<file path="src/rtl/axil_regbank_pkg.sv">
// Shared definitions for the axil_regbank AXI4-Lite register bank:
// response codes, write/read FSM state types and the byte-strobe mask helper.
package axil_regbank_pkg;

  localparam logic [1:0] RESP_OKAY   = 2'b00;
  localparam logic [1:0] RESP_SLVERR = 2'b10;

  typedef enum logic [1:0] {
    W_IDLE    = 2'b00,
    W_COLLECT = 2'b01,
    W_RESP    = 2'b10
  } wr_state_t;

  typedef enum logic {
    R_IDLE = 1'b0,
    R_DATA = 1'b1
  } rd_state_t;

  function automatic logic [31:0] strb_to_mask(input logic [3:0] strb);
    logic [31:0] mask;
    mask = 32'h0000_0000;
    for (int b = 0; b < 4; b++) begin
      mask[b*8 +: 8] = {8{strb[b]}};
    end
    return mask;
  endfunction

endpackage

</file>
<file path="src/rtl/axil_regbank_wr_collect.sv">
// Independent capture of the AXI4-Lite AW and W channels for axil_regbank.
// Each channel is latched on its own handshake; both_held flags a complete write.
module axil_regbank_wr_collect
  import axil_regbank_pkg::*;
#(
  parameter int ADDR_WIDTH = 8
) (
  input  logic                  clk,
  input  logic                  rst_n,
  input  logic [ADDR_WIDTH-1:0] awaddr,
  input  logic                  awvalid,
  output logic                  awready,
  input  logic [31:0]           wdata,
  input  logic [3:0]            wstrb,
  input  logic                  wvalid,
  output logic                  wready,
  input  logic                  hold_off,
  input  logic                  clear,
  output logic                  aw_hs,
  output logic                  w_hs,
  output logic [ADDR_WIDTH-1:0] addr,
  output logic [31:0]           data,
  output logic [3:0]            strb,
  output logic                  both_held
);

  logic aw_held;
  logic w_held;

  assign aw_hs     = awvalid && awready;
  assign w_hs      = wvalid && wready;
  assign both_held = aw_held && w_held;

  // Address channel: latch on handshake, ready only while idle and not held
  always_ff @(posedge clk or negedge rst_n) begin
    if (!rst_n) begin
      aw_held <= 1'b0;
      addr    <= {ADDR_WIDTH{1'b0}};
      awready <= 1'b0;
    end else begin
      if (clear) begin
        aw_held <= 1'b0;
      end else if (aw_hs) begin
        aw_held <= 1'b1;
        addr    <= awaddr;
      end
      awready <= !hold_off && !aw_hs && !aw_held;
    end
  end

  // Data channel: same scheme as the address channel
  always_ff @(posedge clk or negedge rst_n) begin
    if (!rst_n) begin
      w_held <= 1'b0;
      data   <= 32'h0000_0000;
      strb   <= 4'h0;
      wready <= 1'b0;
    end else begin
      if (clear) begin
        w_held <= 1'b0;
      end else if (w_hs) begin
        w_held <= 1'b1;
        data   <= wdata;
        strb   <= wstrb;
      end
      wready <= !hold_off && !w_hs && !w_held;
    end
  end

endmodule

</file>
<file path="src/rtl/axil_regbank.sv">
// Parametrised AXI4-Lite register bank: NUM_CFG RW config words, NUM_STAT RO status words.
// Optional macro AXIL_REGS_SHADOW_EN: writes land in a shadow bank, applied by a COMMIT word.
module axil_regbank
  import axil_regbank_pkg::*;
#(
  parameter int                      ADDR_WIDTH = 8,
  parameter int                      NUM_CFG    = 8,
  parameter int                      NUM_STAT   = 4,
  parameter logic [NUM_CFG*32-1:0]   CFG_RESET  = {NUM_CFG*32{1'b0}}
) (
  input  logic                                        axi_clk,
  input  logic                                        axi_rstn,
  input  logic [ADDR_WIDTH-1:0]                       axi_awaddr,
  input  logic [2:0]                                  axi_awprot,
  input  logic                                        axi_awvalid,
  output logic                                        axi_awready,
  input  logic [31:0]                                 axi_wdata,
  input  logic [3:0]                                  axi_wstrb,
  input  logic                                        axi_wvalid,
  output logic                                        axi_wready,
  output logic [1:0]                                  axi_bresp,
  output logic                                        axi_bvalid,
  input  logic                                        axi_bready,
  input  logic [ADDR_WIDTH-1:0]                       axi_araddr,
  input  logic [2:0]                                  axi_arprot,
  input  logic                                        axi_arvalid,
  output logic                                        axi_arready,
  output logic [31:0]                                 axi_rdata,
  output logic [1:0]                                  axi_rresp,
  output logic                                        axi_rvalid,
  input  logic                                        axi_rready,
  output logic [NUM_CFG*32-1:0]                       cfg_regs,
  output logic [NUM_CFG-1:0]                          cfg_wr_pulse,
  input  logic [((NUM_STAT > 0) ? NUM_STAT : 1)*32-1:0] stat_regs
);

  localparam logic [31:0] CFG_N    = 32'(NUM_CFG);
  localparam logic [31:0] STAT_END = 32'(NUM_CFG + NUM_STAT);

  wr_state_t wr_state;
  wr_state_t wr_next;
  rd_state_t rd_state;
  rd_state_t rd_next;

  logic                  aw_hs;
  logic                  w_hs;
  logic                  both_held;
  logic                  fire;
  logic                  hold_off;
  logic                  b_hs;
  logic                  ar_hs;
  logic                  r_hs;
  logic [ADDR_WIDTH-1:0] wr_addr;
  logic [31:0]           wr_data;
  logic [3:0]            wr_strb;
  logic [31:0]           wmask;
  logic [31:0]           widx;
  logic [31:0]           ridx;
  logic                  wr_is_cfg;
  logic                  wr_is_commit;
  logic                  wr_ok;
  logic [NUM_CFG*32-1:0] cfg_q;
  logic [NUM_CFG*32-1:0] bank;
  logic [NUM_CFG*32-1:0] bank_next;
  logic [NUM_CFG-1:0]    pulse_next;
  logic [31:0]           rd_word;
  logic [1:0]            rd_resp;
  logic                  unused_bits;

  assign unused_bits = ^{axi_awprot, axi_arprot, wr_addr[1:0], axi_araddr[1:0]};

  axil_regbank_wr_collect #(
    .ADDR_WIDTH(ADDR_WIDTH)
  ) u_wr_collect (
    .clk      (axi_clk),
    .rst_n    (axi_rstn),
    .awaddr   (axi_awaddr),
    .awvalid  (axi_awvalid),
    .awready  (axi_awready),
    .wdata    (axi_wdata),
    .wstrb    (axi_wstrb),
    .wvalid   (axi_wvalid),
    .wready   (axi_wready),
    .hold_off (hold_off),
    .clear    (fire),
    .aw_hs    (aw_hs),
    .w_hs     (w_hs),
    .addr     (wr_addr),
    .data     (wr_data),
    .strb     (wr_strb),
    .both_held(both_held)
  );

  assign widx      = 32'(wr_addr[ADDR_WIDTH-1:2]);
  assign ridx      = 32'(axi_araddr[ADDR_WIDTH-1:2]);
  assign wmask     = strb_to_mask(wr_strb);
  assign b_hs      = axi_bvalid && axi_bready;
  assign ar_hs     = axi_arvalid && axi_arready;
  assign r_hs      = axi_rvalid && axi_rready;
  assign fire      = (wr_state == W_COLLECT) && both_held;
  // Readies stay low from the write cycle until the B handshake completes
  assign hold_off  = fire || ((wr_state == W_RESP) && !b_hs);
  assign wr_is_cfg = (widx < CFG_N);
  assign wr_ok     = wr_is_cfg || wr_is_commit;
  assign cfg_regs  = cfg_q;

`ifdef AXIL_REGS_SHADOW_EN
  logic                  commit;
  logic [NUM_CFG*32-1:0] shadow_q;

  assign wr_is_commit = (widx == STAT_END);
  assign commit       = fire && wr_is_commit && wr_strb[0] && wr_data[0];
  assign bank         = shadow_q;

  // Shadow bank takes all config writes
  always_ff @(posedge axi_clk or negedge axi_rstn) begin
    if (!axi_rstn) begin
      shadow_q <= CFG_RESET;
    end else begin
      shadow_q <= bank_next;
    end
  end

  // Live config copies the shadow bank on commit
  always_ff @(posedge axi_clk or negedge axi_rstn) begin
    if (!axi_rstn) begin
      cfg_q <= CFG_RESET;
    end else if (commit) begin
      cfg_q <= shadow_q;
    end
  end
`else
  assign wr_is_commit = 1'b0;
  assign bank         = cfg_q;

  // Live config takes writes directly
  always_ff @(posedge axi_clk or negedge axi_rstn) begin
    if (!axi_rstn) begin
      cfg_q <= CFG_RESET;
    end else begin
      cfg_q <= bank_next;
    end
  end
`endif

  // Byte-merge the held write into the addressed word and flag its pulse
  always_comb begin
    bank_next  = bank;
    pulse_next = {NUM_CFG{1'b0}};
    for (int n = 0; n < NUM_CFG; n++) begin
      if (fire && wr_is_cfg && (widx == 32'(n))) begin
        bank_next[n*32 +: 32] = (bank[n*32 +: 32] & ~wmask) | (wr_data & wmask);
        pulse_next[n]         = 1'b1;
      end else begin
        bank_next[n*32 +: 32] = bank[n*32 +: 32];
        pulse_next[n]         = 1'b0;
      end
    end
`ifdef AXIL_REGS_SHADOW_EN
    pulse_next = commit ? {NUM_CFG{1'b1}} : {NUM_CFG{1'b0}};
`endif
  end

  // Write pulse register
  always_ff @(posedge axi_clk or negedge axi_rstn) begin
    if (!axi_rstn) begin
      cfg_wr_pulse <= {NUM_CFG{1'b0}};
    end else begin
      cfg_wr_pulse <= pulse_next;
    end
  end

  // Write FSM state register
  always_ff @(posedge axi_clk or negedge axi_rstn) begin
    if (!axi_rstn) begin
      wr_state <= W_IDLE;
    end else begin
      wr_state <= wr_next;
    end
  end

  // Write FSM next state
  always_comb begin
    wr_next = wr_state;
    case (wr_state)
      W_IDLE: begin
        if (aw_hs || w_hs) begin
          wr_next = W_COLLECT;
        end else begin
          wr_next = W_IDLE;
        end
      end
      W_COLLECT: begin
        if (both_held) begin
          wr_next = W_RESP;
        end else begin
          wr_next = W_COLLECT;
        end
      end
      W_RESP: begin
        if (b_hs) begin
          wr_next = W_IDLE;
        end else begin
          wr_next = W_RESP;
        end
      end
      default: wr_next = W_IDLE;
    endcase
  end

  // B channel registers
  always_ff @(posedge axi_clk or negedge axi_rstn) begin
    if (!axi_rstn) begin
      axi_bvalid <= 1'b0;
      axi_bresp  <= RESP_OKAY;
    end else if (fire) begin
      axi_bvalid <= 1'b1;
      axi_bresp  <= wr_ok ? RESP_OKAY : RESP_SLVERR;
    end else if (b_hs) begin
      axi_bvalid <= 1'b0;
    end
  end

  // Read decode; samples the pre-write bank and live status inputs
  always_comb begin
    rd_word = 32'h0000_0000;
    for (int n = 0; n < NUM_CFG; n++) begin
      rd_word = rd_word | ((ridx == 32'(n)) ? bank[n*32 +: 32] : 32'h0000_0000);
    end
    for (int n = 0; n < NUM_STAT; n++) begin
      rd_word = rd_word | ((ridx == (CFG_N + 32'(n))) ? stat_regs[n*32 +: 32] : 32'h0000_0000);
    end
`ifdef AXIL_REGS_SHADOW_EN
    rd_resp = (ridx <= STAT_END) ? RESP_OKAY : RESP_SLVERR;
`else
    rd_resp = (ridx < STAT_END) ? RESP_OKAY : RESP_SLVERR;
`endif
  end

  // Read FSM state register
  always_ff @(posedge axi_clk or negedge axi_rstn) begin
    if (!axi_rstn) begin
      rd_state <= R_IDLE;
    end else begin
      rd_state <= rd_next;
    end
  end

  // Read FSM next state
  always_comb begin
    rd_next = rd_state;
    case (rd_state)
      R_IDLE: begin
        if (ar_hs) begin
          rd_next = R_DATA;
        end else begin
          rd_next = R_IDLE;
        end
      end
      R_DATA: begin
        if (r_hs) begin
          rd_next = R_IDLE;
        end else begin
          rd_next = R_DATA;
        end
      end
      default: rd_next = R_IDLE;
    endcase
  end

  // AR/R channel registers
  always_ff @(posedge axi_clk or negedge axi_rstn) begin
    if (!axi_rstn) begin
      axi_arready <= 1'b0;
      axi_rvalid  <= 1'b0;
      axi_rdata   <= 32'h0000_0000;
      axi_rresp   <= RESP_OKAY;
    end else if (ar_hs) begin
      axi_arready <= 1'b0;
      axi_rvalid  <= 1'b1;
      axi_rdata   <= rd_word;
      axi_rresp   <= rd_resp;
    end else if (r_hs) begin
      axi_rvalid  <= 1'b0;
      axi_arready <= 1'b1;
    end else if (rd_state == R_IDLE) begin
      axi_arready <= 1'b1;
    end
  end

endmodule

</file>
<file path="config.mk">
export PLATFORM = asap7
export DESIGN_NAME = axil_regbank
export DESIGN_NICKNAME = d
export VERILOG_FILES = /design/src/rtl/axil_regbank_pkg.sv /design/src/rtl/axil_regbank_wr_collect.sv /design/src/rtl/axil_regbank.sv
export SDC_FILE = /design/constraint.sdc
export NUM_CORES = 1
export LEC_CHECK = 0
export BUFFER_PORTS_ARGS = -buffer_cell BUFx2_ASAP7_75t_R
export CAP_MARGIN = 25
export CORE_MARGIN = 1
export CORE_UTILIZATION = 56
export CORNER = TC
export CTS_BUF_LIST = BUFx4_ASAP7_75t_R BUFx8_ASAP7_75t_R
export CTS_CLUSTER_SIZE = 16
export DETAILED_ROUTE_END_ITERATION = 10
export MAX_ROUTING_LAYER = M5
export PLACE_DENSITY = 0.93
export REMOVE_ABC_BUFFERS = 1
export SLEW_MARGIN = 5
export SYNTH_ARGS = -nofsm -noshare
export SYNTH_HDL_FRONTEND = slang
export SYNTH_SLANG_ARGS = --single-unit
</file>
<file path="constraint.sdc">
# times in ps, capacitances in fF
create_clock -name axi_clk -period 440 [get_ports axi_clk]
set_input_delay 132 -clock axi_clk [delete_from_list [all_inputs] [get_ports axi_clk]]
set_output_delay 132 -clock axi_clk [all_outputs]
set_load 10 [all_outputs]
</file>
==> flow_summary.toml, run 1 <==
[placed_design]
place_inst = 2752
place_congestion = 0.6491
dpl_worst_slack_ps = 26.65
portBuffers = 485
post_dp_cell_area_um2 = 317.6
dpl.hpwl_mm = 5.813

[yosys]
yosysUniqueCellTypes = 31
ys_ff_latch = 350
synthCells = 1850
ys_top_cells_by_area = "DFFASRHQNx1 49%, AOI21x1 9.9%, AND2x2 8.1%, INVx1 5.2%, OAI22x1 4.4%"
yosys_warnings = 1
synth_top_area_frac = 0.4937
syn-cell-area_um2 = 268.8
avgSynthCellArea_um2 = 0.1453
yosysSeqAreaShare = 0.4937
synth_top_area_cell = "DFFASRHQNx1"

[layout]
final_cells = 2822
layout_commonest_cell = "BUFx2"
layout_common_cells = "484 x BUFx2, 350 x DFFASRHQNx1, 350 x TIEHIx1, 322 x INVx1, 250 x AND2x2"
syn_to_final_growth_pct = 22.24
post-route-util = 0.6955
fin_nets = 2829
antenna-diode-count = 0
final_area_um2 = 328.5
drive_above_1_share = 0.3588

[timing]
post-route-min-period_ps = 396.6
tns_ps = 0
hold_violations = 0
setup_slack_ps = 43.41
timing.fmax_mhz = 2521
holdWs_ps = 56.46
finalCritPeriodShare = 0.9013
setup_viol_count_final = 0
worst_slew_pin_slew_ps = 180.0
grt_setup_unrepaired = "no"
drv_slew = 0
max_slew_margin = 0.4375
finClkSkew_ps = 7.132

[worst_setup_path]
cp_max_fo = 18
path_class = "flip-flop to flip-flop"
cp.arrival_ps = 463
crit_buf_inv = 0
startpoint_type = "flip-flop"
crit_chain = "OR3x1 > OR4x1 > NOR2x1 > OA21x2"
r2r-end = "cfg_regs[247]$_DFFE_PN0P_"
r2r_slack_ps = 43
cp.required_ps = 507
endpoint_kind = "flip-flop"
critical_path.max_stage_delay_ps = 105
reg2regPathDepth = 4
path_delay_family = "simple AND/OR/NAND/NOR gates"
cp.depth = 4
crit_end = "cfg_regs[247]$_DFFE_PN0P_"
cp_slowest_cell = "NOR2x1"
reg2reg_from = "wr_state[0]$_DFF_PN0_"
cp-startpoint = "wr_state[0]$_DFF_PN0_"

[floorplan]
die_w_um = 23.91
rows = 80
core_area_um2 = 472.4
start_util = 0.5689
io_pins = 498
die_h_um = 23.91
die_area_um2 = 571.5

[clocking]
clkTransAtPathRegs_ps = 15
clock_sinks = 350
cts_made_buffers = 42
clock_tree.buffer_depth = 3
tritoncts = "done"
cts_resized = 0
root_buffer = "BUFx8"
post-cts-setup-buffers = 0
htreeDepth = 2
hold_buffers = 0
worstSkewPairLatency_ps = 87

[power]
pwr-share-comb = 0.243
power.total_mw = 1.950
p_clk_frac = 0.409
intPower_mw = 1.268
p_switching_mw = 0.6817
seqPwrFrac = 0.348
power_leakage_nw = 267.3
powerDensity_nw_per_um2 = 5936
p_sw_frac = 0.3496
ir_worst_vdd_v = 0.004706

[global_route]
grt_max_degree = 92
grt_pass1_wl_mm = 11.73
track_usage = 0.2179
grt_pass1_vias = 20050
grt.overflow.total = 0

[routing]
drt-vias-per-instance = 7.660
via_count = 21620
wl_mm = 8.075
drc_errors = 0
drt_iter0_markers = 477
antenna_left = 0
wire_per_inst_um = 2.861
drt-pass1-iter-count = 6

[flow_run]
max_cap_viol_count = 0

[status]
status = "finished clean"

[hold_path]
hold_class = "input pin to async pin"
-- sequential cells by signal, indices dropped and copies added (netlist names), 2 cells and up --
signal,cells
axi_rdata,32
u_wr_collect.data,32
cfg_regs,256
wr_state,2
cfg_wr_pulse,8
u_wr_collect.strb,4
u_wr_collect.addr,6
-- cell families (layout without fill, tap and decap cells) --
logic type / after synthesis / after routing / synth area share
DFF: 350 / 350 / 0.4937
buffers and inverters: 458 / 920 / 0.09526
and+or+nand+nor: 533 / 533 / 0.1796
other: 2 / 352 / 0.0003255
AOI/OAI and AO/OA: 507 / 507 / 0.2312
-- power by group through the flow --
stage                     clock, mW  sequential (mW)  combinational [mW]
after floorplan                   0            0.690               0.334
after global placement            0            0.692               0.463
after detailed placement          0            0.693               0.469
after CTS                     0.795            0.679               0.470
after global routing          0.827            0.681               0.486
final                         0.798            0.679               0.473
-- cell usage after synthesis --
master,n
DFFASRHQNx1,350
INVx1,322
AND2x2,250
AOI21x1,228
BUFx2,90
NOR2x1,84
OAI22x1,81
OR4x1,59
AO22x1,55
NAND2x1,48
OA21x2,42
AO21x1,39
OA22x2,38
BUFx3,34
AND3x1,28
OR3x1,22
OR3x2,15
AND4x1,12
AOI22x1,10
BUFx6f,10
AO32x1,7
OR2x2,5
AND5x1,4
OR5x1,4
OA211x2,3
BUFx12f,2
NAND3x1,2
OA222x2,2
OA33x2,2
TIEHIx1,1
TIELOx1,1
-- area by class of cell --
type / instances / area (um^2)
Clock buffer: 68 / 10.80
Tie cell: 352 / 15.40
Clock inverter: 2 / 0.1312
Fill cell: 2058 / 143.9
Tap cell: 160 / 4.666
Inverter: 322 / 14.08
Sequential cell: 350 / 132.7
Timing Repair Buffer: 528 / 40.39
Multi-Input combinational cell: 1040 / 110.4
-- worst min-delay path by stage --
stage,start,to,slack [ps],depth (start not counted)
final,axi_rstn,u_wr_collect.data[9]$_DFFE_PN0P_,56,1
after global placement,axi_rdata[14]$_DFFE_PN0P_,axi_rdata[14]$_DFFE_PN0P_,57,1
after detailed placement,axi_rdata[14]$_DFFE_PN0P_,axi_rdata[14]$_DFFE_PN0P_,58,1
after global routing,axi_rstn,axi_rdata[9]$_DFFE_PN0P_,53,1
after CTS,axi_rdata[14]$_DFFE_PN0P_,axi_rdata[14]$_DFFE_PN0P_,58,1
after floorplan,axi_rdata[14]$_DFFE_PN0P_,axi_rdata[14]$_DFFE_PN0P_,55,1
-- per-layer routing --
layer  GRT usage  wire [um]
M2        0.3827       2346
M7             -          0
M3        0.3389       3860
M4       0.05641       1464
M5       0.04564        403
M6             -          0
Power figures use the tool's default switching activity.
==> run 2: changes to the inputs <==
--- a/config.mk
+++ b/config.mk
@@ -5,16 +5,16 @@
 export SDC_FILE = /design/constraint.sdc
 export NUM_CORES = 1
 export LEC_CHECK = 0
+export ABC_AREA = 1
 export BUFFER_PORTS_ARGS = -buffer_cell BUFx2_ASAP7_75t_R
 export CAP_MARGIN = 25
-export CORE_MARGIN = 1
-export CORE_UTILIZATION = 56
+export CORE_UTILIZATION = 58
 export CORNER = TC
 export CTS_BUF_LIST = BUFx4_ASAP7_75t_R BUFx8_ASAP7_75t_R
 export CTS_CLUSTER_SIZE = 16
 export DETAILED_ROUTE_END_ITERATION = 10
 export MAX_ROUTING_LAYER = M5
-export PLACE_DENSITY = 0.93
+export PLACE_DENSITY = 0.94
 export REMOVE_ABC_BUFFERS = 1
 export SLEW_MARGIN = 5
 export SYNTH_ARGS = -nofsm -noshare
==> flow_summary.toml, run 2 <==
[clocking]
root_buffer = "BUFx8"
clock_sinks = 350
clkTransAtPathRegs_ps = 16
clock_tree.buffer_depth = 3
tritoncts = "done"
cts_resized = 0
htreeDepth = 2
post-cts-setup-buffers = 0
hold_buffers = 0
cts_made_buffers = 44
worstSkewPairLatency_ps = 87

[timing]
worst_slew_pin_slew_ps = 278.6
max_slew_margin = 0.1294
setup_viol_count_final = 0
finalCritPeriodShare = 0.8841
tns_ps = 0
hold_violations = 0
timing.fmax_mhz = 2571
finClkSkew_ps = 6.608
grt_setup_unrepaired = "no"
drv_slew = 0
post-route-min-period_ps = 389.0
holdWs_ps = 48.08

[placed_design]
portBuffers = 485
dpl.hpwl_mm = 7.114
place_congestion = 0.6622

[power]
p_sw_frac = 0.3751
intPower_mw = 1.301
ir_worst_vdd_v = 0.002238
seqPwrFrac = 0.330
p_clk_frac = 0.391
pwr-share-comb = 0.279
power_leakage_nw = 312.0
p_switching_mw = 0.7811
powerDensity_nw_per_um2 = 5299
power.total_mw = 2.083

[floorplan]
start_util = 0.5833
rows = 88
core_area_um2 = 565.8
die_area_um2 = 668.4
die_w_um = 25.85
io_pins = 498
die_h_um = 25.85

[global_route]
grt.overflow.total = 0
grt_pass1_wl_mm = 14.22
grt_max_degree = 94
grt_pass1_vias = 23320
track_usage = 0.2267

[yosys]
yosysSeqAreaShare = 0.4020
synthFlopType = "DFFASRHQNx1"
ys_top_cells_by_count = "539 x OAI21x1, 384 x INVx1, 350 x DFFASRHQNx1, 200 x NOR2x1, 176 x NAND3x1"
yosys_warnings = 1
post-synth-top-count-cell = "OAI21x1"
synth_top_area_frac = 0.4020
synthCells = 2316
ys_top_cells_by_area = "DFFASRHQNx1 40%, OAI21x1 19%, NAND3x1 8.6%, NOR3x1 6.6%, NOR2x1 5.3%"
synth_top_area_cell = "DFFASRHQNx1"
syn-cell-area_um2 = 330.0
avgSynthCellArea_um2 = 0.1425
ys_ff_latch = 350
synthArstFlopShare = 1.000
yosysUniqueCellTypes = 26

[status]
status = "finished clean"

[worst_setup_path]
cp-startpoint = "u_wr_collect.w_held$_DFFE_PN0P_"
cp.required_ps = 517
crit_end = "cfg_regs[35]$_DFFE_PN0P_"
reg2regPathDepth = 8
startpoint_type = "flip-flop"
cp_max_fo = 19
path_class = "flip-flop to flip-flop"
r2r-end = "cfg_regs[35]$_DFFE_PN0P_"
r2r_slack_ps = 51
reg2reg_from = "u_wr_collect.w_held$_DFFE_PN0P_"
endpoint_kind = "flip-flop"
cp.arrival_ps = 466

[layout]
nFillCells = 2446
layout_commonest_cell = "OAI21x1"
syn_to_final_growth_pct = 19.09
fin_nets = 3302
drive_above_1_share = 0.2369
layout_common_cells = "539 x OAI21x1, 484 x BUFx2, 382 x INVx1, 350 x DFFASRHQNx1, 350 x TIEHIx1"
antenna-diode-count = 0
largest_register_ffs = 256

[flow_run]
max_cap_viol_count = 0

[routing]
via_count = 25540
wl_m3_mm = 4.928
wire_per_inst_um = 2.973
antenna_left = 0
drt_iter0_markers = 470
top_layer = "M5"
drt-vias-per-instance = 7.712
drt-pass1-iter-count = 4
m4WireLength_mm = 1.685
drc_errors = 0
wl_mm = 9.847
wl_m2_mm = 2.766

[hold_path]
hold_class = "input pin to async pin"
==> run 2: changes by cell type in the layout (fill, tap and decap cells not counted), sizes merged, moves of 55 or more <==
cell	before	now
OR4	59	0
AND2	250	38
NAND3	2	185
AO22	55	0
INV	324	401
NAND2	48	201
OAI21	0	539
AOI21	228	34
OAI22	81	0
NOR2	84	209
NOR3	0	136
==> run 2: cells by family (layout without fill, tap and decap cells) <==
family	Yosys count	in the layout	synth area share
buf+inv	562	1032	0.09304
simple gates	773	773	0.2871
other cells	2	352	0.0002651
compound gates	629	629	0.2175
flops	350	350	0.4020
==> run 2: metal layers <==
| metal | GRT usage | up-vias |
|---|---|---|
| M7 | - | - |
| M3 | 0.3678 | 2802 |
| M6 | - | 0 |
| M1 | - | 8592 |
| M4 | 0.05339 | 475 |
| M5 | 0.04823 | 0 |
| M2 | 0.3818 | 13670 |
==> run 2: critical path, cell delays in order, from the launching register on <==
cell,delay (ps)
DFFASRHQNx1,75
NOR2x2,24
NAND3x2,29
NOR2x2,55
NAND3x2,29
BUFx3,58
INVx5,32
NAND2x2,42
OAI21x1,18
==> run 2: final cells by class <==
type	count	area [um^2]	area share
Multi-Input combinational cell	1402	166.5	0.4238
Sequential cell	350	132.7	0.3376
Timing Repair Buffer	563	44.21	0.1125
Inverter	396	17.92	0.04559
Tie cell	352	15.40	0.03918
Clock buffer	68	10.80	0.02749
Tap cell	176	5.132	0.01306
Clock inverter	5	0.3208	0.0008162
==> run 2: how the worst min path moves through the flow <==
stage / startpoint / endpoint / slack, ps / depth (start not counted)
after floorplan: axi_rvalid$_DFFE_PN0P_ / axi_rvalid$_DFFE_PN0P_ / 55 / 1
after global placement: axi_rvalid$_DFFE_PN0P_ / axi_rvalid$_DFFE_PN0P_ / 56 / 1
after detailed placement: axi_rvalid$_DFFE_PN0P_ / axi_rvalid$_DFFE_PN0P_ / 57 / 1
after CTS: axi_rready / axi_rvalid$_DFFE_PN0P_ / 53 / 2
after global routing: axi_rstn / cfg_regs[228]$_DFFE_PN0P_ / 48 / 1
final: axi_rstn / cfg_regs[196]$_DFFE_PN0P_ / 48 / 1
==> run 2: through the flow <==
stage | util | cell area [um^2] | instances | setup WS, ps
2_1_floorplan | - | 332.5 | 2500 | -616.8
3_3_place_gp | 0.6749 | 381.9 | 3239 | 48.10
3_5_place_dp | 0.6749 | 381.9 | 3239 | 43.52
4_1_cts | 0.6946 | 393.0 | 3312 | 55.92
5_1_grt | 0.6946 | 393.0 | 3312 | 40.37
6_report | 0.6946 | 393.0 | 3312 | 50.98
==> run 2: power by group through the flow <==
stage / clock network, mW / logic (mW) / registers [mW]
floorplan: 0 / 0.427 / 0.695
global placement: 0 / 0.571 / 0.699
detailed placement: 0 / 0.577 / 0.701
CTS: 0.809 / 0.578 / 0.687
global route: 0.843 / 0.598 / 0.689
finish: 0.813 / 0.581 / 0.688
==> run 3: changes to the inputs <==
--- a/config.mk
+++ b/config.mk
@@ -8,7 +8,7 @@
 export ABC_AREA = 1
 export BUFFER_PORTS_ARGS = -buffer_cell BUFx2_ASAP7_75t_R
 export CAP_MARGIN = 25
-export CORE_UTILIZATION = 58
+export CORE_UTILIZATION = 59
 export CORNER = TC
 export CTS_BUF_LIST = BUFx4_ASAP7_75t_R BUFx8_ASAP7_75t_R
 export CTS_CLUSTER_SIZE = 16
@@ -19,4 +19,6 @@
 export SLEW_MARGIN = 5
 export SYNTH_ARGS = -nofsm -noshare
 export SYNTH_HDL_FRONTEND = slang
+export SYNTH_HIERARCHICAL = 1
+export SYNTH_MINIMUM_KEEP_SIZE = 0
 export SYNTH_SLANG_ARGS = --single-unit
==> flow_summary.toml, run 3 <==
[layout]
final_cells = 3695
drive_above_1_share = 0.2780
antenna-diode-count = 0
syn_to_final_growth_pct = 16.17
layout_commonest_cell = "BUFx2"
fin_nets = 3625
largest_register_ffs = 256
layout_common_cells = "484 x BUFx2, 435 x NOR2x1, 434 x INVx1, 378 x NOR3x1"

[clocking]
htreeDepth = 2
cts_resized = 0
clkTransAtPathRegs_ps = 16
post-cts-setup-buffers = 0
hold_buffers = 0
tritoncts = "done"
root_buffer = "BUFx8"
worstSkewPairLatency_ps = 88
clock_tree.buffer_depth = 3
cts_made_buffers = 44
clock_sinks = 350

[floorplan]
rows = 92
die_h_um = 27.17
core_area_um2 = 623.7
start_util = 0.5992
io_pins = 498
die_w_um = 27.17
die_area_um2 = 738.0

[timing]
setup_viol_count_final = 0
max_slew_margin = 0.3506
grt_setup_unrepaired = "no"
finClkSkew_ps = 6.209
timing.fmax_mhz = 2624
finalCritPeriodShare = 0.8663
tns_ps = 0
post-route-min-period_ps = 381.2
worst_slew_pin_slew_ps = 207.8
hold_violations = 0
drv_slew = 0

[worst_setup_path]
path_class = "flip-flop to flip-flop"
crit_buf_inv = 1
crit_top_cell = "NOR2x1"
cp_max_fo = 32
cp.required_ps = 505
critical_path.max_stage_delay_ps = 74
cp_slowest_cell = "DFFASRHQNx1"
crit_chain = "NOR2x1 > AND3x1 > AND2x2 > NAND3x1 > BUFx10 > OA21x2 > NOR2x1"
startpoint_type = "flip-flop"
endpoint_kind = "flip-flop"
cp.arrival_ps = 446
path_delay_family = "simple AND/OR/NAND/NOR gates"
r2r_slack_ps = 59

[power]
p_clk_frac = 0.415
p_sw_frac = 0.3826
p_switching_mw = 0.8003
intPower_mw = 1.291
seqPwrFrac = 0.305
pwr-share-comb = 0.280
ir_worst_vdd_v = 0.002275
power_leakage_nw = 323.1
powerDensity_nw_per_um2 = 4817

[routing]
drt_iter0_markers = 422
wire_per_inst_um = 2.641
drc_errors = 0
via_count = 27160
m4WireLength_mm = 1.499
wl_m3_mm = 4.837
wl_m2_mm = 2.924
drt-vias-per-instance = 7.350
wl_mm = 9.757
drt-pass1-iter-count = 4
antenna_left = 0

[status]
status = "finished clean"

[placed_design]
portBuffers = 485
place_congestion = 0.6500
dpl.hpwl_mm = 7.053
place_inst = 3617

[global_route]
grt_pass1_vias = 25170
grt_pass1_wl_mm = 14.39
track_usage = 0.2031
grt.overflow.total = 0
grt_max_degree = 90

[yosys]
synthCells = 2696
avgSynthCellArea_um2 = 0.1386
syn-cell-area_um2 = 373.7
yosys_warnings = 33

[flow_run]
max_cap_viol_count = 0

[hold_path]
hold_class = "input pin to async pin"
==> run 3: power by group through the flow <==
stage	Clock, mW	Combinational, mW	Sequential (mW)
after floorplan	0	0.436	0.650
after global placement	0	0.575	0.651
after detailed placement	0	0.580	0.652
after CTS	0.866	0.581	0.639
after global routing	0.899	0.603	0.640
final	0.869	0.585	0.638
==> run 3: worst reg2reg max path, delay by kind of cell (launching register included) <==
| family | cells | stage delay, ps |
|---|---|---|
| and+or+nand+nor | 5 | 171 |
| DFF | 1 | 74 |
| AOI/OAI and AO/OA | 1 | 71 |
| buffers and inverters | 1 | 43 |
==> run 3: final timing paths <==
| kind | endpoint | startpoint | cells after the start |
|---|---|---|---|
| setup / recovery | cfg_regs[101]$_DFFE_PN0P_ | u_wr_collect/w_held$_DFFE_PN0P_ | 7 |
| hold / removal | u_wr_collect/addr[7]$_DFFE_PN0P_ | axi_rstn | 1 |
| setup reg to reg | cfg_regs[101]$_DFFE_PN0P_ | u_wr_collect/w_held$_DFFE_PN0P_ | 7 |
| hold reg to reg | axi_arready$_DFFE_PN0P_ | axi_arready$_DFFE_PN0P_ | 1 |
| max in group asynchronous | axi_rdata[15]$_DFFE_PN0P_ | axi_rstn | 2 |
| min in group axi_clk | axi_arready$_DFFE_PN0P_ | axi_arready$_DFFE_PN0P_ | 1 |
==> run 3: area by class of cell <==
| cell class | count | area (um^2) |
|---|---|---|
| Inverter | 446 | 19.89 |
| Sequential cell | 350 | 132.7 |
| Tap cell | 231 | 6.736 |
| Clock buffer | 73 | 11.82 |
| Fill cell | 2588 | 189.6 |
| Timing Repair Buffer | 576 | 46.80 |
| Tie cell | 352 | 15.40 |
| Multi-Input combinational cell | 1662 | 200.5 |
| Clock inverter | 5 | 0.3062 |
==> run 3: routing by layer <==
metal | part of all wire | GRT usage
M5 | 0.051 | 0.04484
M3 | 0.50 | 0.3278
M6 | 0 | -
M7 | 0 | -
M2 | 0.30 | 0.3469
M4 | 0.15 | 0.04255
==> run 3: per-stage QoR <==
| step | power (mW) | hold WS, ps | utilization | worst slack (ps) | instance area (um^2) |
|---|---|---|---|---|---|
| 6_report | 2.092 | 56.95 | 0.6961 | 58.85 | 434.2 |
| 5_1_grt | 2.143 | 50.21 | 0.6961 | 51.78 | 434.2 |
| 4_1_cts | 2.086 | 58.09 | 0.6961 | 76.35 | 434.2 |
| 3_5_place_dp | 1.232 | 58.38 | 0.6766 | 15.97 | 422.0 |
| 3_3_place_gp | 1.226 | 58.12 | 0.6766 | 18.11 | 422.0 |
| 2_1_floorplan | 1.086 | 56.44 | - | -607.8 | 368.2 |
